The PDK used here is IHP SG13G2 with a modified .lib file: the timing, capacitance and power values were changed, while the .lef, .gds and wire RC files are unchanged. All results below are for the modified .lib, and differ from what the original PDK gives.

[src/rtl/toggle_event_decoder.sv]
// -----------------------------------------------------------------------------
// toggle_event_decoder
//
// Receive side of a toggle-handshake link. A sender in another clock domain
// flips tog_in once per event. This block brings that level into clk with a
// flop chain and turns each level change into one queued event. Events are
// handed to local logic over a valid/ready handshake. Every accepted event is
// acknowledged by flipping ack_tog back toward the sender.
//
// Parameters
//   SYNC_STAGES  synchronizer depth on tog_in (legal 2..4, default 2)
//   CNT_W        pending-counter width; capacity is 2^CNT_W-1 events
//
// Ports
//   clk        in   clock
//   reset      in   synchronous, active-high reset
//   tog_in     in   asynchronous toggle level from the sender
//   evt_valid  out  at least one event pending
//   evt_ready  in   consumer accepts one event this cycle
//   ack_tog    out  flips once per accepted event
//   pending    out  number of queued events (CNT_W bits)
//   overflow   out  sticky: an event arrived while the queue was full
//   total_cnt  out  16-bit count of accepted events (wraps)
//
// Optional build macro
//   TOG_DEC_GLITCH_FILTER_EN  adds one register after the synchronizer. A
//                             level is used only once it has been stable for
//                             two consecutive cycles, so a one-cycle pulse is
//                             rejected. Latency and the start-up (INIT)
//                             period each grow by one cycle.
// -----------------------------------------------------------------------------
module toggle_event_decoder #(
    parameter int SYNC_STAGES = 2,
    parameter int CNT_W       = 4
) (
    input  logic             clk,
    input  logic             reset,
    input  logic             tog_in,
    output logic             evt_valid,
    input  logic             evt_ready,
    output logic             ack_tog,
    output logic [CNT_W-1:0] pending,
    output logic             overflow,
    output logic [15:0]      total_cnt
);

    // Start-up period: long enough for the reset-time zeros to flush out of
    // the synchronizer (and the filter stage, if present). During this time
    // the edge detector is re-primed instead of producing events.
`ifdef TOG_DEC_GLITCH_FILTER_EN
    localparam int INIT_LEN = SYNC_STAGES + 2;
`else
    localparam int INIT_LEN = SYNC_STAGES + 1;
`endif

    localparam int               PRIME_W    = 3;
    localparam logic [PRIME_W-1:0] PRIME_LAST = PRIME_W'(INIT_LEN - 1);
    localparam logic [CNT_W-1:0] PEND_MAX   = '1;

    typedef enum logic {
        ST_INIT,
        ST_RUN
    } state_t;

    // -------------------------------------------------------------------------
    // Synchronizer chain
    // -------------------------------------------------------------------------
    logic sync_reg [SYNC_STAGES];
    logic s_last;

    generate
        for (genvar gi = 0; gi < SYNC_STAGES; gi++) begin : g_sync
            if (gi == 0) begin : g_first
                always_ff @(posedge clk) begin
                    if (reset) begin
                        sync_reg[gi] <= 1'b0;
                    end else begin
                        sync_reg[gi] <= tog_in;
                    end
                end
            end else begin : g_next
                always_ff @(posedge clk) begin
                    if (reset) begin
                        sync_reg[gi] <= 1'b0;
                    end else begin
                        sync_reg[gi] <= sync_reg[gi-1];
                    end
                end
            end
        end
    endgenerate

    assign s_last = sync_reg[SYNC_STAGES-1];

    // -------------------------------------------------------------------------
    // Optional glitch filter: the synchronized level counts only when it
    // matches its value one cycle earlier.
    // -------------------------------------------------------------------------
    logic level_ok;

`ifdef TOG_DEC_GLITCH_FILTER_EN
    logic s_filt_reg;

    always_ff @(posedge clk) begin
        if (reset) begin
            s_filt_reg <= 1'b0;
        end else begin
            s_filt_reg <= s_last;
        end
    end

    assign level_ok = (s_last == s_filt_reg);
`else
    assign level_ok = 1'b1;
`endif

    // -------------------------------------------------------------------------
    // Edge detect and handshake terms
    // -------------------------------------------------------------------------
    state_t             state_reg;
    logic [PRIME_W-1:0] prime_reg;
    logic               tog_prev_reg;
    logic [CNT_W-1:0]   pending_reg;
    logic               ack_tog_reg;
    logic               overflow_reg;
    logic [15:0]        total_cnt_reg;

    logic edge_det;
    logic evt_arrive;
    logic transfer;

    assign edge_det   = level_ok && (s_last ^ tog_prev_reg);
    // Edges seen while priming are artefacts of reset, not real events.
    assign evt_arrive = (state_reg == ST_RUN) && edge_det;
    // Valid comes only from the registered counter, never from the edge.
    assign evt_valid  = (pending_reg != '0);
    assign transfer   = evt_valid && evt_ready;

    // -------------------------------------------------------------------------
    // Control state machine and event bookkeeping
    // -------------------------------------------------------------------------
    always_ff @(posedge clk) begin
        if (reset) begin
            state_reg     <= ST_INIT;
            prime_reg     <= '0;
            tog_prev_reg  <= 1'b0;
            pending_reg   <= '0;
            ack_tog_reg   <= 1'b0;
            overflow_reg  <= 1'b0;
            total_cnt_reg <= '0;
        end else begin
            case (state_reg)
                ST_INIT: begin
                    // Follow the raw level so the first RUN cycle sees no
                    // difference, whatever level the sender was parked at.
                    tog_prev_reg <= s_last;
                    if (prime_reg == PRIME_LAST) begin
                        state_reg <= ST_RUN;
                    end else begin
                        prime_reg <= prime_reg + 1'b1;
                    end
                end
                ST_RUN: begin
                    if (level_ok) begin
                        tog_prev_reg <= s_last;
                    end
                end
                default: begin
                    state_reg <= ST_INIT;
                    prime_reg <= '0;
                end
            endcase

            // Arrival and departure in the same cycle cancel in the count;
            // a full queue can still take an event if one leaves that cycle.
            if (evt_arrive && !transfer) begin
                if (pending_reg == PEND_MAX) begin
                    overflow_reg <= 1'b1;
                end else begin
                    pending_reg <= pending_reg + 1'b1;
                end
            end else if (!evt_arrive && transfer) begin
                pending_reg <= pending_reg - 1'b1;
            end

            if (transfer) begin
                ack_tog_reg   <= ~ack_tog_reg;
                total_cnt_reg <= total_cnt_reg + 16'd1;
            end
        end
    end

    assign pending   = pending_reg;
    assign ack_tog   = ack_tog_reg;
    assign overflow  = overflow_reg;
    assign total_cnt = total_cnt_reg;

endmodule

[config.mk]
export PLATFORM = ihp-sg13g2
export DESIGN_NAME = toggle_event_decoder
export DESIGN_NICKNAME = d
export VERILOG_FILES = /design/src/rtl/toggle_event_decoder.sv
export SDC_FILE = /design/constraint.sdc
export NUM_CORES = 1
export LEC_CHECK = 0
export BUFFER_PORTS_ARGS = -buffer_cell sg13g2_buf_2
export CORE_ASPECT_RATIO = 1.2
export CORE_MARGIN = 22
export CORE_UTILIZATION = 40
export DETAILED_ROUTE_END_ITERATION = 8
export GPL_ROUTABILITY_DRIVEN = 0
export LIB_FILES = /design/modified/sg13g2_stdcell_typ_1p20V_25C.lib
export PLACE_DENSITY_LB_ADDON = 0.12
export SYNTH_ARGS = -nofsm -noshare
export SYNTH_HDL_FRONTEND = slang
export SYNTH_SLANG_ARGS = --single-unit
[constraint.sdc]
create_clock -name clk -period 1.6 [get_ports clk]
set_clock_uncertainty 0.15 [all_clocks]
set_input_delay 0.24 -clock clk [delete_from_list [all_inputs] [get_ports clk]]
set_output_delay 0.24 -clock clk [all_outputs]
set_load 0.02 [all_outputs]
[ihp-sg13g2_excerpts/config.mk]
# Excerpt of ihp-sg13g2/config.mk
# A value set with ?= is a default, which the design's own settings replace.
export DONT_USE_CELLS += \
sg13g2_lgcp_1 \
sg13g2_sighold \
sg13g2_slgcp_1 \
sg13g2_dfrbp_2
export IO_PLACER_V ?= Metal2
export IO_PLACER_H ?= Metal3
export CORE_MARGIN ?= 17.5
export PLACE_DENSITY ?= 0.65
export MIN_ROUTING_LAYER    ?= Metal2
export MAX_ROUTING_LAYER    ?= Metal5
[ihp-sg13g2_excerpts/tech.lef]
# Excerpt of ihp-sg13g2/lef/sg13g2_tech.lef
LAYER Metal1
  TYPE ROUTING ;
  DIRECTION HORIZONTAL ;
  PITCH 0.42 ;
  WIDTH 0.16 ;
END Metal1
LAYER Metal2
  TYPE ROUTING ;
  DIRECTION VERTICAL ;
  PITCH 0.48 ;
  WIDTH 0.20 ;
END Metal2
LAYER Metal3
  TYPE ROUTING ;
  DIRECTION HORIZONTAL ;
  PITCH 0.42 ;
  WIDTH 0.20 ;
END Metal3
LAYER Metal4
  TYPE ROUTING ;
  DIRECTION VERTICAL ;
  PITCH 0.48 ;
  WIDTH 0.20 ;
END Metal4
LAYER Metal5
  TYPE ROUTING ;
  DIRECTION HORIZONTAL ;
  PITCH 0.42 ;
  WIDTH 0.20 ;
END Metal5
# Excerpt of ihp-sg13g2/lef/sg13g2_stdcell.lef
SITE CoreSite
  CLASS CORE ;
  SIZE 0.48 BY 3.78 ;
END CoreSite
[ihp-sg13g2_excerpts/setRC.tcl]
# Excerpt of ihp-sg13g2/setRC.tcl
# kohm/um and pF/um, for estimates until the routed wires are extracted.
set_layer_rc -layer Metal2 -resistance 2.53519E-03 -capacitance 1.69121E-04
set_layer_rc -layer Metal3 -resistance 1.54329E-03 -capacitance 1.82832E-04
set_layer_rc -layer Metal4 -resistance 6.31424E-04 -capacitance 1.66454E-04
set_layer_rc -layer Metal5 -resistance 6.84051E-04 -capacitance 8.57431E-05
set_wire_rc -signal -resistance 2.07259E-03 -capacitance 1.73072E-04
set_wire_rc -clock -resistance 2.48603E-03 -capacitance 1.44812E-04
[ihp-sg13g2_excerpts/modified/cells.lib]
/* modified .lib: these are not the original PDK's values */
/* Excerpt of the modified library that the flow read. Cells: for some kinds of gate, the type with
   the most instances after synthesis (run 1). It also covers part of the worst setup path after
   layout (run 1). Some of that path's arcs have their delay table, with only the index points near
   the path's slews and loads. The other tables are samples, cut to their first index points. Other
   cells, attributes and tables are omitted. */
/* /design/modified/sg13g2_stdcell_typ_1p20V_25C.lib (modified) */
library (sg13g2_stdcell_typ_1p20V_25C) {
  delay_model : table_lookup;
  capacitive_load_unit (1,pf);
  leakage_power_unit : "1pW";
  time_unit : "1ns";
  voltage_unit : "1V";
  input_threshold_pct_fall : 50;
  input_threshold_pct_rise : 50;
  nom_voltage : 1.2;
  output_threshold_pct_fall : 50;
  output_threshold_pct_rise : 50;
  slew_lower_threshold_pct_fall : 20;
  slew_lower_threshold_pct_rise : 20;
  slew_upper_threshold_pct_fall : 80;
  slew_upper_threshold_pct_rise : 80;
  power_lut_template (POWER_7x7ds1) {
    variable_1 : input_transition_time;
    variable_2 : total_output_net_capacitance;
  }
  lu_table_template (TIMING_DELAY_7x7ds1) {
    variable_1 : input_net_transition;
    variable_2 : total_output_net_capacitance;
  }
  power_lut_template (passive_POWER_7x1ds1) {
    variable_1 : input_transition_time;
  }
  cell (sg13g2_a21oi_1) {
    area : 9.072;
    cell_leakage_power : 226.664;
    pin (Y) {
      direction : "output";
      function : "!((A1*A2)+B1)";
      max_capacitance : 0.3;
      timing () {
        related_pin : "A1";
        timing_sense : negative_unate;
        timing_type : combinational;
        cell_rise (TIMING_DELAY_7x7ds1) {
          index_1 ("0.0186, 0.0966");
          index_2 ("0.001, 0.0234");
          values ( \
            "0.0450338, 0.171555", \
            "0.0697419, 0.202716" \
          );
        }
      }
    }
    pin (A1) {
      direction : "input";
      capacitance : 0.00229058;
    }
    pin (A2) {
      direction : "input";
      capacitance : 0.00231761;
    }
    pin (B1) {
      direction : "input";
      capacitance : 0.0021875;
    }
  }
  cell (sg13g2_and2_1) {
    area : 9.072;
    cell_leakage_power : 394.941;
    pin (X) {
      direction : "output";
      function : "(A*B)";
      max_capacitance : 0.3;
      timing () {
        related_pin : "A";
        timing_sense : positive_unate;
        timing_type : combinational;
        cell_rise (TIMING_DELAY_7x7ds1) {
          index_1 ("0.0186, 0.0966, 0.174");
          index_2 ("0.001, 0.0234, 0.039");
          values ( \
            "0.08022, 0.163449, 0.21633", \
            "0.11917, 0.203576, 0.256365", \
            "0.144729, 0.230136, 0.283198" \
          );
        }
      }
    }
    pin (A) {
      direction : "input";
      capacitance : 0.0021866;
    }
    pin (B) {
      direction : "input";
      capacitance : 0.00218106;
    }
  }
  cell (sg13g2_buf_1) {
    area : 7.2576;
    cell_leakage_power : 193.055;
    pin (X) {
      direction : "output";
      function : "A";
      max_capacitance : 0.3;
    }
    pin (A) {
      direction : "input";
      capacitance : 0.00203705;
    }
  }
  cell (sg13g2_buf_2) {
    area : 9.072;
    pin (X) {
      direction : "output";
      function : "A";
      max_capacitance : 0.6;
      timing () {
        related_pin : "A";
        timing_sense : positive_unate;
        timing_type : combinational;
        cell_fall (TIMING_DELAY_7x7ds1) {
          index_1 ("0.0186, 0.0966");
          index_2 ("0.001, 0.0468");
          values ( \
            "0.0769201, 0.154436", \
            "0.122634, 0.201788" \
          );
        }
      }
    }
    pin (A) {
      direction : "input";
      capacitance : 0.00235733;
    }
  }
  cell (sg13g2_dfrbpq_1) {
    area : 48.9888;
    cell_leakage_power : 1495.81;
    pin (Q) {
      direction : "output";
      function : "IQ";
      max_capacitance : 0.3;
      timing () {
        related_pin : "CLK";
        timing_sense : non_unate;
        timing_type : rising_edge;
        cell_fall (TIMING_DELAY_7x7ds1) {
          index_1 ("0.0186, 0.0966");
          index_2 ("0.0234, 0.039");
          values ( \
            "0.163112, 0.19011", \
            "0.192545, 0.21965" \
          );
        }
      }
    }
    pin (CLK) {
      direction : "input";
      capacitance : 0.00249271;
      internal_power () {
        rise_power (passive_POWER_7x1ds1) {
          index_1 ("0.0186, 0.0966, 0.174");
          values ( \
            "0.0124829, 0.0120464, 0.0120762" \
          );
        }
      }
    }
    pin (D) {
      direction : "input";
      capacitance : 0.00127766;
    }
    pin (RESET_B) {
      direction : "input";
      capacitance : 0.00457799;
    }
    ff (IQ,IQN) {
      clear : "RESET_B'";
      clocked_on : "CLK";
      next_state : "D";
    }
  }
  cell (sg13g2_inv_1) {
    area : 5.4432;
    cell_leakage_power : 122.226;
    pin (Y) {
      direction : "output";
      function : "!(A)";
      max_capacitance : 0.3;
    }
    pin (A) {
      direction : "input";
      capacitance : 0.00229396;
    }
  }
  cell (sg13g2_inv_2) {
    area : 7.2576;
    pin (Y) {
      direction : "output";
      function : "!(A)";
      max_capacitance : 0.6;
      timing () {
        related_pin : "A";
        timing_sense : negative_unate;
        timing_type : combinational;
        cell_fall (TIMING_DELAY_7x7ds1) {
          index_1 ("0.0966, 0.174, 0.3294");
          index_2 ("0.001, 0.0468");
          values ( \
            "0.0325072, 0.111387", \
            "0.0408141, 0.14363", \
            "0.0512362, 0.191782" \
          );
        }
      }
    }
    pin (A) {
      direction : "input";
      capacitance : 0.0045399;
    }
  }
  cell (sg13g2_mux2_1) {
    area : 18.144;
    cell_leakage_power : 559.19;
    pin (X) {
      direction : "output";
      function : "(!S*A0)+(S*A1)";
      max_capacitance : 0.3;
      timing () {
        related_pin : "A0";
        timing_sense : positive_unate;
        timing_type : combinational;
        cell_rise (TIMING_DELAY_7x7ds1) {
          index_1 ("0.0186, 0.0966");
          index_2 ("0.001, 0.0234");
          values ( \
            "0.112756, 0.213546", \
            "0.163441, 0.264706" \
          );
        }
      }
    }
    pin (A0) {
      direction : "input";
      capacitance : 0.00228005;
    }
    pin (A1) {
      direction : "input";
      capacitance : 0.00236538;
    }
    pin (S) {
      direction : "input";
      capacitance : 0.00414125;
    }
  }
  cell (sg13g2_nand3_1) {
    area : 9.072;
    cell_leakage_power : 183.96;
    pin (Y) {
      direction : "output";
      function : "!(A*B*C)";
      max_capacitance : 0.3;
      timing () {
        related_pin : "A";
        timing_sense : negative_unate;
        timing_type : combinational;
        cell_rise (TIMING_DELAY_7x7ds1) {
          index_1 ("0.0186, 0.0966");
          index_2 ("0.001, 0.0234, 0.039");
          values ( \
            "0.0199825, 0.069722, 0.103448", \
            "0.0384495, 0.103247, 0.138058" \
          );
        }
      }
    }
    pin (A) {
      direction : "input";
      capacitance : 0.00215983;
    }
    pin (B) {
      direction : "input";
      capacitance : 0.00225712;
    }
    pin (C) {
      direction : "input";
      capacitance : 0.00223438;
    }
  }
  cell (sg13g2_nor2_1) {
    area : 7.2576;
    cell_leakage_power : 118.581;
    pin (Y) {
      direction : "output";
      function : "!(A+B)";
      max_capacitance : 0.3;
      internal_power () {
        related_pin : "B";
        rise_power (POWER_7x7ds1) {
          index_1 ("0.0186, 0.0966, 0.174");
          index_2 ("0.001, 0.0234");
          values ( \
            "0.00294143, 0.0034916", \
            "0.00283158, 0.00315806", \
            "0.0030345, 0.00312893" \
          );
        }
      }
    }
    pin (A) {
      direction : "input";
      capacitance : 0.00319271;
    }
    pin (B) {
      direction : "input";
      capacitance : 0.00306501;
    }
  }
  cell (sg13g2_nor4_2) {
    area : 21.7728;
    pin (Y) {
      direction : "output";
      function : "!(A+B+C+D)";
      max_capacitance : 0.6;
      timing () {
        related_pin : "B";
        timing_sense : negative_unate;
        timing_type : combinational;
        cell_rise (TIMING_DELAY_7x7ds1) {
          index_1 ("0.0186, 0.0966");
          index_2 ("0.001, 0.0468");
          values ( \
            "0.150027, 0.537505", \
            "0.185799, 0.57515" \
          );
        }
      }
    }
    pin (A) {
      direction : "input";
      capacitance : 0.00604682;
    }
    pin (B) {
      direction : "input";
      capacitance : 0.00600302;
    }
    pin (C) {
      direction : "input";
      capacitance : 0.00595566;
    }
    pin (D) {
      direction : "input";
      capacitance : 0.00581067;
    }
  }
  cell (sg13g2_o21ai_1) {
    area : 9.072;
    cell_leakage_power : 281.141;
    pin (Y) {
      direction : "output";
      function : "!((A1+A2)*B1)";
      max_capacitance : 0.3;
      timing () {
        related_pin : "A1";
        timing_sense : negative_unate;
        timing_type : combinational;
        cell_rise (TIMING_DELAY_7x7ds1) {
          index_1 ("0.0186, 0.0966, 0.174");
          index_2 ("0.001, 0.0234");
          values ( \
            "0.0848887, 0.284006", \
            "0.121092, 0.325161", \
            "0.144633, 0.360382" \
          );
        }
      }
    }
    pin (A1) {
      direction : "input";
      capacitance : 0.00296696;
    }
    pin (A2) {
      direction : "input";
      capacitance : 0.00293973;
    }
    pin (B1) {
      direction : "input";
      capacitance : 0.00282447;
    }
  }
  cell (sg13g2_or2_1) {
    area : 9.072;
    cell_leakage_power : 275.748;
    pin (X) {
      direction : "output";
      function : "(A+B)";
      max_capacitance : 0.3;
      timing () {
        related_pin : "A";
        timing_sense : positive_unate;
        timing_type : combinational;
        cell_rise (TIMING_DELAY_7x7ds1) {
          index_1 ("0.0186, 0.0966");
          index_2 ("0.001, 0.0234");
          values ( \
            "0.0586214, 0.127235", \
            "0.0972716, 0.166429" \
          );
        }
      }
    }
    pin (A) {
      direction : "input";
      capacitance : 0.00209844;
    }
    pin (B) {
      direction : "input";
      capacitance : 0.00195255;
    }
  }
  cell (sg13g2_tiehi) {
    area : 7.2576;
    cell_leakage_power : 162.004;
    pin (L_HI) {
      direction : "output";
      function : "1";
    }
  }
  cell (sg13g2_xor2_1) {
    area : 14.5152;
    cell_leakage_power : 290.163;
    pin (X) {
      direction : "output";
      function : "(A^B)";
      max_capacitance : 0.3;
      timing () {
        related_pin : "A";
        timing_sense : non_unate;
        timing_type : combinational;
        cell_rise (TIMING_DELAY_7x7ds1) {
          index_1 ("0.0186, 0.0966");
          index_2 ("0.001, 0.0234");
          values ( \
            "0.0669479, 0.21736", \
            "0.0995671, 0.255094" \
          );
        }
      }
      internal_power () {
        related_pin : "B";
        rise_power (POWER_7x7ds1) {
          index_1 ("0.0186, 0.0966");
          index_2 ("0.001, 0.0234");
          values ( \
            "0.0120971, 0.0113843", \
            "0.0109108, 0.0108163" \
          );
        }
      }
    }
    pin (A) {
      direction : "input";
      capacitance : 0.00430895;
    }
    pin (B) {
      direction : "input";
      capacitance : 0.00385171;
    }
  }
}
Results with the modified .lib:
After elaboration in Yosys (flattened, before gate mapping)
Memory sizes are Yosys's and may differ from the RTL's.
Index checks and enable logic that the tools add are counted.

word-level totals
  bits in registers = 27
  latch bits = 0
  memory bits (writable) = 2
  bits in read-only memories = 0
  input bits = 4
  output and inout bits = 23
  word-level logic and storage cells = 42
  memories kept = 1

memory list
  memory    words  bits a word  read ports  clocked after Yosys merged registers in  wr ports  line  text
  sync_reg  2      1            2           0                                        2         68    logic sync_reg [SYNC_STAGES];

cells by class
  add/subtract/negate cells = 4
  $mul = 0
  divide/modulo/power cells = 0
  magnitude comparators = 0
  equality and inequality tests = 3
  shift-type cells = 0
  muxes and demuxes = 10
  bitwise gates (word level) = 6
  reductions and logical operators = 11

operators by type and width
  operator                                           number
  adder 16 x 1 -> 16 bit (second input constant)     1
  2-to-1 mux 4 bit                                   3
  2-to-1 mux 1 bit                                   7
  AND reduction 2 bit                                3
  adder 4 x 1 -> 4 bit (second input constant)       1
  == test 4 bit (second input constant)              1
  logical AND 1 bit                                  4
  nonzero test 4 bit                                 1
  subtractor 4 x 1 -> 4 bit (second input constant)  1
  adder 3 x 1 -> 3 bit (second input constant)       1
  == test 3 x 2 -> 1 bit (second input constant)     1
  inverter 1 bit                                     3
  zero test 1 bit                                    2
  inequality test 2 bit (second input constant)      1
  bitwise OR 1 bit                                   2
  nonzero test 2 bit                                 1
  bitwise XOR 1 bit                                  1

Longest topological paths before layout
Gate-level depths: netlist (run 1).
An unclocked memory read counts as a cell.

  word-level depth = 7
  depth in mapped cells = 7
  depth with buffers taken out = 6

Least setup slack after synthesis (run 1)
OpenSTA, ideal clock, no wires.

  path kind = reg-to-reg
  start point = register pending_reg[0], in the netlist pending[0]
  end point = register pending_reg[0], in the netlist pending[0]
  library setup time = 0.100 ns
  arrival = 1.011 ns
  required time = 1.350 ns
  path slack = 0.340 ns
  cell stages (with the launch flop) = 7
  buffers on the path = 1
  clock period less this slack = 1.260 ns
  cells stage by stage = dfrbpq_1 > nor4_2 > inv_2 > and2_1 > buf_4 > mux2_1 > a21oi_1

between the ends
  cells in the longest elaborated chain, start to end = 6
  elaborated cells on any way between the ends = 14

ends and longest elaborated chain
  what                                                                          line  text
  from (decl)                                                                   123   logic [CNT_W-1:0] pending_reg;
  from (signal assigned)                                                        180   pending_reg <= pending_reg + 1'b1;
  from (signal assigned)                                                        183   pending_reg <= pending_reg - 1'b1;
  nonzero test 4 bit (*)                                                        136   assign evt_valid = (pending_reg != '0);
  named net evt_valid                                                           39    output logic evt_valid,
  logical AND 1 bit (*)                                                         137   assign transfer = evt_valid && evt_ready;
  zero test 1 bit                                                               176   if (evt_arrive && !transfer) begin
  logical AND 1 bit                                                             176
  inequality test 2 bit (no source line) or nonzero test 2 bit (tied branches)  n/a
  AND reduction 2 bit (no source line)                                          n/a

The timed path passes the listed nets; every way through them passes the cells marked *. The select of a mux whose other input is x is not followed.
A chain may end at the register's enable or synchronous reset.

Worst setup path in the final report (run 1)
  start point = register pending_reg[0], in the netlist pending[0]
  end point = output port evt_valid

between the ends
  cells in the longest elaborated chain, start to end = 1

ends and longest elaborated chain
  what                line
  nonzero test 4 bit  136
  to (decl)           39

No other way between the ends.

Use of the excerpt's cells after synthesis (run 1)
instances and area
  cell                           number  area of all instances (sq um)
  dfrbpq_1                       29      1420.7
  nor2_1                         23      166.9
  xor2_1                         13      188.7
  nand3_1                        9       81.6
  inv_1                          8       43.5
  a21oi_1                        7       63.5
  and2_1                         4       36.3
  o21ai_1                        4       36.3
  buf_1                          3       21.8
  mux2_1                         2       36.3
  nor4_2                         1       21.8
  buf_2                          1       9.1
  or2_1                          1       9.1
  inv_2                          1       7.3
  tiehi                          1       7.3
  types not in the excerpt (12)  38      431.8
  all cells                      145     2581.9

Slew, load and delay along the final worst setup path (run 1)
Loads are pin plus wire capacitance. Wire resistance can move a delay away from a plain table lookup.

launch
  path kind = reg-to-output
  launch clock arrival = 0.2803 ns

arcs
  cell      arc       edges         input wire delay (ns)  slew at the input (ns)  output load (pF)  cell delay (ns)
  dfrbpq_1  CLK to Q  rise to fall  0.0000                 0.0457                  0.0378            0.1976
  nor4_2    B to Y    fall to rise  0.0008                 0.0943                  0.0154            0.3072
  inv_2     A to Y    rise to fall  0.0002                 0.2616                  0.0057            0.0594
  buf_2     A to X    fall to fall  0.0000                 0.0455                  0.0250            0.1333

end of the path
  arrival = 0.9794 ns
  required time = 1.2100 ns
  path slack = 0.2306 ns

Results with the modified .lib:
==> results.toml, run 1 <==
[global_route]
grt_pass1_wl_mm = 6.85
antenna_found_initial = 0
grt_usage = 0.0422
grt_pass1_vias = 1094
grt_start_max_net_pins = 9
overflow = 0

[critical_path]
rr_startpoint = "pending[0]"
r2r_setup_slack_ps = 250
crit_path_end = "evt_valid"
cp_max_fo = 8
critical_path.max_stage_delay_ps = 310
rr_endpoint = "total_cnt[8]"
endpoint_kind = "output pin"
crit_chain = "nor4_2 -> inv_2 -> buf_2"
worst_path_max_delay_cell = "nor4_2"
critPathKind = "flop to output pin"
cp.arrival_ps = 980
startpoint_type = "flop"
crit_start = "pending[0]"
crit_required_ps = 1210
r2r_cells = 6

[routing]
metal4_length_microns = 10
highest_layer = "Metal4"
drc_errors = 0
wl_metal2_mm = 2.64
wl_metal3_mm = 1.75
viasPerCell = 5.00
vias = 1069
dr.pass1.iters = 4
wl_per_cell_microns = 20.5
drtAntennaViolNets = 0
drt_iter0_drc = 43
wl_mm = 4.39

[cells_and_area]
syn2layout_area_growth_pct = 24.0
n_antenna_cell = 0
post-route-util = 0.505
nets = 217
drive_gt1_frac = 0.187
largest_reg_flops = 16
mostFrequentLayoutCells = "29 x dfrbpq_1, 29 x tiehi, 29 x buf_2"

[logic_synthesis]
synth_area_leaders = "dfrbpq_1 55%, xor2_1 7.3%, nor2_1 6.5%"
synth.distinct_cells = 27
syn_area_sq_um = 2580
syn_inst = 145
avgSynthCellArea_sq_um = 17.8
yosysSeqAreaShare = 0.550
yosys.area.top_type = "dfrbpq_1"
synth_warnings = 1
ys_ff_latch = 29
yosysTopAreaCellShare = 0.550

[clock_network]
cts_setup_buffers = 0
cts_made_buffers = 9
cts_hold_buf = 1
clk_latency_ps = 280
cts-root-to-sink-buffers = 2
cts-root-buf = "buf_4"
clkTransAtPathRegs_ps = 50
cts_tree = "built"
htree_num_levels = 3
post_cts_resized = 0
clock-sinks = 29

[sta]
rsz0062_at_grt = "false"
fmax_mhz = 730
whs_ps = 30.9
setup_viol = 0
min_period_ps = 1370
setup_tns_ps = 0
layout_setup_ws_ps = 231
maxSlewHeadroom = 0.896
worst_slew_pin_slew_ps = 262
hold_viol_final = 0
fin_crit_sh = 0.856
drv_slew = 0
drv_fanout = 0

[floorplan]
die_w_microns = 117
die-area_sq_um = 15500
die_height_microns = 132
n_tap_cell = 0
io_pins = 27
rows = 23
coreArea_sq_um = 6340
initial_core_util = 0.407

[run]
cap_violations = 0

[worst_hold_path]
hold_path_class = "primary input to flop"

[place]
dp_hpwl_mm = 3.44
portBuffers = 26
dpl_worst_slack_ps = 210

[pwr]
intPower_w = 0.00176
powerDensity_nw_per_um2 = 672
power.total_w = 0.00215
clkPwrFrac = 0.229
swShare = 0.180
seqPwrFrac = 0.599
max-vdd-ir-drop_v = 0.00601
leakage_nw = 549
combPwrFrac = 0.172
p_sw_w = 0.000387

[run_status]
status = "finished, final reports clean"
-- worst max-delay path: cells and delay by family, from the launching register on --
family / cells / cell delay [ps]
DFF: 1 / 200
buffers and inverters: 2 / 190
and+or+nand+nor: 1 / 310
-- metal layers --
layer	vias up	GRT usage
Metal1	615	-
Metal2	450	0.115
Metal3	4	0.0611
Metal4	0	0
Metal5	-	0
-- final cells by class --
type                       count  area, sq um
tie                           29          210
sequential                    29         1420
fill                         394         3140
clock buffer                  12          158
inverter                       9         50.8
timing repair buffer          34          303
multi-input combinational    101         1060
-- cells in the mapped netlist --
master,n
nand4_1,5
tiehi,1
a221oi_1,1
nor3_1,3
buf_4,1
xor2_1,13
a21o_1,1
buf_1,3
and2_1,4
or2_1,1
inv_1,8
nand2b_1,2
nor4_2,1
nor2_1,23
a22oi_1,1
mux2_1,2
inv_2,1
nand2_1,5
and3_1,3
and4_1,3
nor2b_1,5
xnor2_1,8
o21ai_1,4
dfrbpq_1,29
nand3_1,9
buf_2,1
a21oi_1,7
-- stage by stage --
stage,area (sq um),instances
2_1_floorplan,2790,173
3_3_place_gp,3030,201
3_5_place_dp,3030,201
4_1_cts,3200,214
5_1_grt,3200,214
6_report,3200,214
-- cell families after synthesis --
kind of cell           share of synthesized area
flip-flops                                 0.550
XOR/XNOR                                   0.118
buffers and inverters                     0.0372
AO/OA/AOI/OAI                             0.0534
multiplexers                              0.0141
AND/OR/NAND/NOR                            0.224
other                                    0.00281
-- power groups by stage --
stage,registers [W],clock network (W),logic [W]
floorplan,0.00131,0,0.000262
global placement,0.00130,0,0.000366
detailed placement,0.00130,0,0.000373
CTS,0.00129,0.000507,0.000377
global route,0.00130,0.000542,0.000404
finish,0.00129,0.000492,0.000370
-- worst min path at each step --
stage | cells after the start | slack, ps | from | to
after floorplan | 1 | 80 | sync_reg[0] | sync_reg[1]
after global placement | 1 | 80 | sync_reg[0] | sync_reg[1]
after detailed placement | 1 | 90 | sync_reg[0] | sync_reg[1]
after CTS | 2 | 40 | reset | sync_reg[1]
after global routing | 2 | 30 | reset | sync_reg[1]
final | 2 | 30 | reset | sync_reg[1]
Power figures use the tool's default switching activity.
==> run 2, diff against run 1 <==
Settings changed: PLACE_DENSITY from default to 0.72, PLACE_DENSITY_LB_ADDON 0.12 to default.
Results with the modified .lib:
==> run 2 against run 1 <==
Routed wire length shrank 5.6%; sequential share of layout area unchanged; clock-buffer cell count unchanged; non-clock buffer count is the same; first-iteration DRC count shrank 65%; register-to-register slack gained 60 ps; largest power group unchanged; setup slack improved by 9.1 ps; die area did not move; fmax up 0.67%.
==> results.toml, run 2 (same netlist as run 1, synthesis figures left out) <==
[sta]
setup_tns_ps = 0
fmax_mhz = 735
worst_slew_pin_slew_ps = 262
drv_slew = 0
maxSlewHeadroom = 0.896
fin_crit_sh = 0.850
drv_fanout = 0
min_period_ps = 1360
setup_viol = 0
rsz0062_at_grt = "false"
hold_viol_final = 0

[critical_path]
cp_max_fo = 8
startpoint_type = "flop"
critPathKind = "flop to output pin"
crit_chain = "nor4_2 -> inv_2 -> buf_2"
worst_path_max_delay_cell = "nor4_2"
path_buf_inv = 2
critical_path.max_stage_delay_ps = 300
cp.arrival_ps = 970
critical_path_cell_count = 3
crit_family = "simple AND/OR/NAND/NOR gates"
crit_required_ps = 1210
endpoint_kind = "output pin"
r2r_cells = 6

[floorplan]
io_pins = 27
n_tap_cell = 0
die_w_microns = 117
initial_core_util = 0.407
coreArea_sq_um = 6340
die_height_microns = 132
die-area_sq_um = 15500
rows = 23

[routing]
dr.pass1.iters = 4
drtAntennaViolNets = 0
wl_mm = 4.15
drt_iter0_drc = 15
viasPerCell = 4.90
drc_errors = 0
wl_per_cell_microns = 19.4
vias = 1048

[cells_and_area]
syn2layout_area_growth_pct = 24.0
mostFrequentLayoutCells = "29 x dfrbpq_1, 29 x tiehi, 29 x buf_2"
n_antenna_cell = 0
drive_gt1_frac = 0.187
nets = 217
largest_reg_flops = 16

[pwr]
power.total_w = 0.00215
intPower_w = 0.00176
seqPwrFrac = 0.599
powerDensity_nw_per_um2 = 671
max-vdd-ir-drop_v = 0.00466
p_sw_w = 0.000384
clkPwrFrac = 0.228
swShare = 0.179
leakage_nw = 557
combPwrFrac = 0.173

[clock_network]
clk_latency_ps = 280
clkTransAtPathRegs_ps = 40
cts_made_buffers = 9
post_cts_resized = 0
htree_num_levels = 3
cts_setup_buffers = 0
clock-sinks = 29
cts-root-to-sink-buffers = 2
cts_tree = "built"
cts-root-buf = "buf_4"

[global_route]
grt_usage = 0.0412
overflow = 0
grt_start_max_net_pins = 9
grt_pass1_vias = 1063
grt_pass1_wl_mm = 6.62
antenna_found_initial = 0

[place]
dp_hpwl_mm = 3.24
portBuffers = 26

[worst_hold_path]
hold_path_class = "primary input to flop"
worstHoldPathCells = 2

[run_status]
status = "finished, final reports clean"

[run]
cap_violations = 0
[run 2: area by class of cell]
class / instances / area (sq um)
fill: 382 / 3140
clock buffer: 12 / 158
sequential: 29 / 1420
tie: 29 / 210
multi-input combinational: 101 / 1060
timing repair buffer: 34 / 303
inverter: 9 / 50.8
[run 2: metrics by stage]
step            util  cells  cell area [sq um]  worst slack, ps  hold slack [ps]
2_1_floorplan      -    173               2790              340             79.0
3_3_place_gp   0.477    201               3030              276             80.4
3_5_place_dp   0.477    201               3030              239             84.6
4_1_cts        0.505    214               3200              232             35.6
5_1_grt        0.505    214               3200              174             24.2
6_report       0.505    214               3200              240             38.6
[run 2: path summary, 6_finish.rpt]
| check | start | to | slack (ps) |
|---|---|---|---|
| min | reset | total_cnt[7] | 40 |
| min reg2reg | sync_reg[0] | sync_reg[1] | 90 |
| max reg2reg | pending[0] | total_cnt[10] | 310 |
| max | pending[0] | evt_valid | 240 |
[run 2: power by group through the flow]
stage	Sequential, W	Clock (W)	Combinational, W
6_report	0.00129	0.000490	0.000372
5_1_grt	0.00129	0.000536	0.000409
4_1_cts	0.00129	0.000504	0.000377
3_5_place_dp	0.00130	0	0.000373
3_3_place_gp	0.00130	0	0.000369
2_1_floorplan	0.00131	0	0.000262
[run 2: layer usage]
layer,up-vias,routed length (microns),share of wire,global-route usage
Metal3,8,1550,0.37,0.0544
Metal2,428,2580,0.62,0.119
Metal4,0,11,0.0027,0
Metal1,612,-,-,-
Metal5,-,0,0,0
[run 2: what timing repair did]
item | CTS | global route
hold buffers | 1 | 0
endpoints found under the setup margin | 0 | 0
endpoints found under the hold margin | 1 | 0
==> run 3, diff against run 2 <==
--- a/config.mk
+++ b/config.mk
@@ -13,2 +13,3 @@
 export GPL_ROUTABILITY_DRIVEN = 0
+export HOLD_SLACK_MARGIN = 0.15
 export LIB_FILES = /design/modified/sg13g2_stdcell_typ_1p20V_25C.lib
--- a/constraint.sdc
+++ b/constraint.sdc
@@ -4,2 +4,2 @@
 set_output_delay 0.24 -clock clk [all_outputs]
-set_load 0.02 [all_outputs]
+set_load 0.1 [all_outputs]
Results with the modified .lib:
==> run 3 against run 2 <==
Combinational power grew 56%; first-iteration DRC count grew to 4.6 times the previous value; die area is the same; global-route usage grew 0.11 points; register-to-register slack is essentially flat; non-clock buffer count grew 6; sequential share of layout area shrank 1.7 points; sequential power is essentially flat; sequential cell count is the same; final cell count grew 4.7%; via count grew 3.3%; routed wire length grew 1.9%; largest cell class unchanged.
==> results.toml, run 3 (same netlist as run 1, synthesis figures left out) <==
[critical_path]
rr_startpoint = "pending[2]"
critPathKind = "flop to output pin"
worst_path_max_delay_cell = "nor4_2"
r2r_cells = 6
cp_max_fo = 7
cp.arrival_ps = 1080
crit_path_end = "evt_valid"
rr_endpoint = "total_cnt[8]"
crit_required_ps = 1210
endpoint_kind = "output pin"
critical_path.max_stage_delay_ps = 320
r2r_setup_slack_ps = 300
crit_start = "pending[2]"
crit_chain = "nor4_2 -> inv_4 -> buf_2"
startpoint_type = "flop"

[clock_network]
cts_tree = "built"
cts_hold_buf = 7
htree_num_levels = 3
clock-sinks = 29
post_cts_resized = 0
cts-root-to-sink-buffers = 2
clk_latency_ps = 280
clkTransAtPathRegs_ps = 50
cts_setup_buffers = 0
cts_made_buffers = 9
cts-root-buf = "buf_4"

[global_route]
grt_pass1_vias = 1125
overflow = 0
metal4_usage = 0
antenna_found_initial = 0
use_metal2 = 0.123
grt_pass1_wl_mm = 6.86
gr-usage-metal3 = 0.0549
grt_usage = 0.0423
top_usage_layer = "Metal2"
grt_start_max_net_pins = 9

[floorplan]
die_height_microns = 132
n_tap_cell = 0
die_w_microns = 117
initial_core_util = 0.407
rows = 23
coreArea_sq_um = 6340
io_pins = 27
die-area_sq_um = 15500

[cells_and_area]
mostFrequentLayoutCells = "29 x tiehi, 29 x buf_2, 27 x dfrbpq_1"
fill_cells = 387
multiInputGateArea_sq_um = 1060
n_antenna_cell = 0
final-seq-area_sq_um = 1420
nets = 223
stdcell_count = 224
largest_reg_flops = 16
syn2layout_area_growth_pct = 29.2
drive_gt1_frac = 0.188

[pwr]
leakage_nw = 532
max-vdd-ir-drop_v = 0.00593
power.total_w = 0.00241
powerDensity_nw_per_um2 = 722

[sta]
maxSlewHeadroom = 0.878
setup_tns_ps = 0
hold_viol_final = 0
min_period_ps = 1470
setup_viol = 0
drv_slew = 0
drv_fanout = 0
fin_crit_sh = 0.916
fmax_mhz = 682
worst_slew_pin_slew_ps = 307
rsz0062_at_grt = "false"

[routing]
wl_mm = 4.22
drtAntennaViolNets = 0
vias = 1083
dr.pass1.iters = 2
wl_per_cell_microns = 18.9
drt_iter0_drc = 69
viasPerCell = 4.83
drc_errors = 0

[run_status]
status = "finished, final reports clean"

[place]
dpl.cell_count = 201
dp_hpwl_mm = 3.17
portBuffers = 26

[worst_hold_path]
hold_path_class = "flop to flop"

[run]
cap_violations = 0
## run 3: cell type report
type,count,share of cell area
sequential,29,0.427
multi-input combinational,101,0.317
timing repair buffer,40,0.120
tie,29,0.0631
clock buffer,16,0.0560
inverter,9,0.0163
## run 3: routing by layer
layer	routed length (microns)	share of wire	up-vias
Metal5	0	0	-
Metal4	6	0.0014	0
Metal3	1530	0.36	2
Metal2	2690	0.64	448
Metal1	-	-	633
## run 3: worst max-delay path, delay by kind of cell, from the launching register on
family | cells | cell delay (ps)
and+or+nand+nor | 1 | 320
DFF | 1 | 170
buffers and inverters | 2 | 310
## run 3: stage by stage
step	hold slack [ps]	setup WS, ps	cell area [sq um]	utilization
floorplan	79.0	4.42	2790	-
global placement	81.1	273	3030	0.478
detailed placement	84.2	245	3030	0.478
CTS	153	109	3330	0.526
global route	183	33.1	3330	0.526
finish	150	134	3330	0.526
## run 3: worst min path at each step
stage	from	endpoint	depth (start not counted)
CTS	ack_tog	ack_tog	2
finish	ack_tog	ack_tog	2
floorplan	sync_reg[0]	sync_reg[1]	1
detailed placement	sync_reg[0]	sync_reg[1]	1
global route	pending[3]	pending[2]	2
global placement	sync_reg[0]	sync_reg[1]	1
## run 3: power by group
| part | total, W | switching [W] | internal, W |
|---|---|---|---|
| Clock | 0.000540 | 0.000176 | 0.000364 |
| Sequential | 0.00129 | 0.0000525 | 0.00123 |
| Combinational | 0.000582 | 0.000351 | 0.000230 |
| Total | 0.00241 | 0.000579 | 0.00183 |
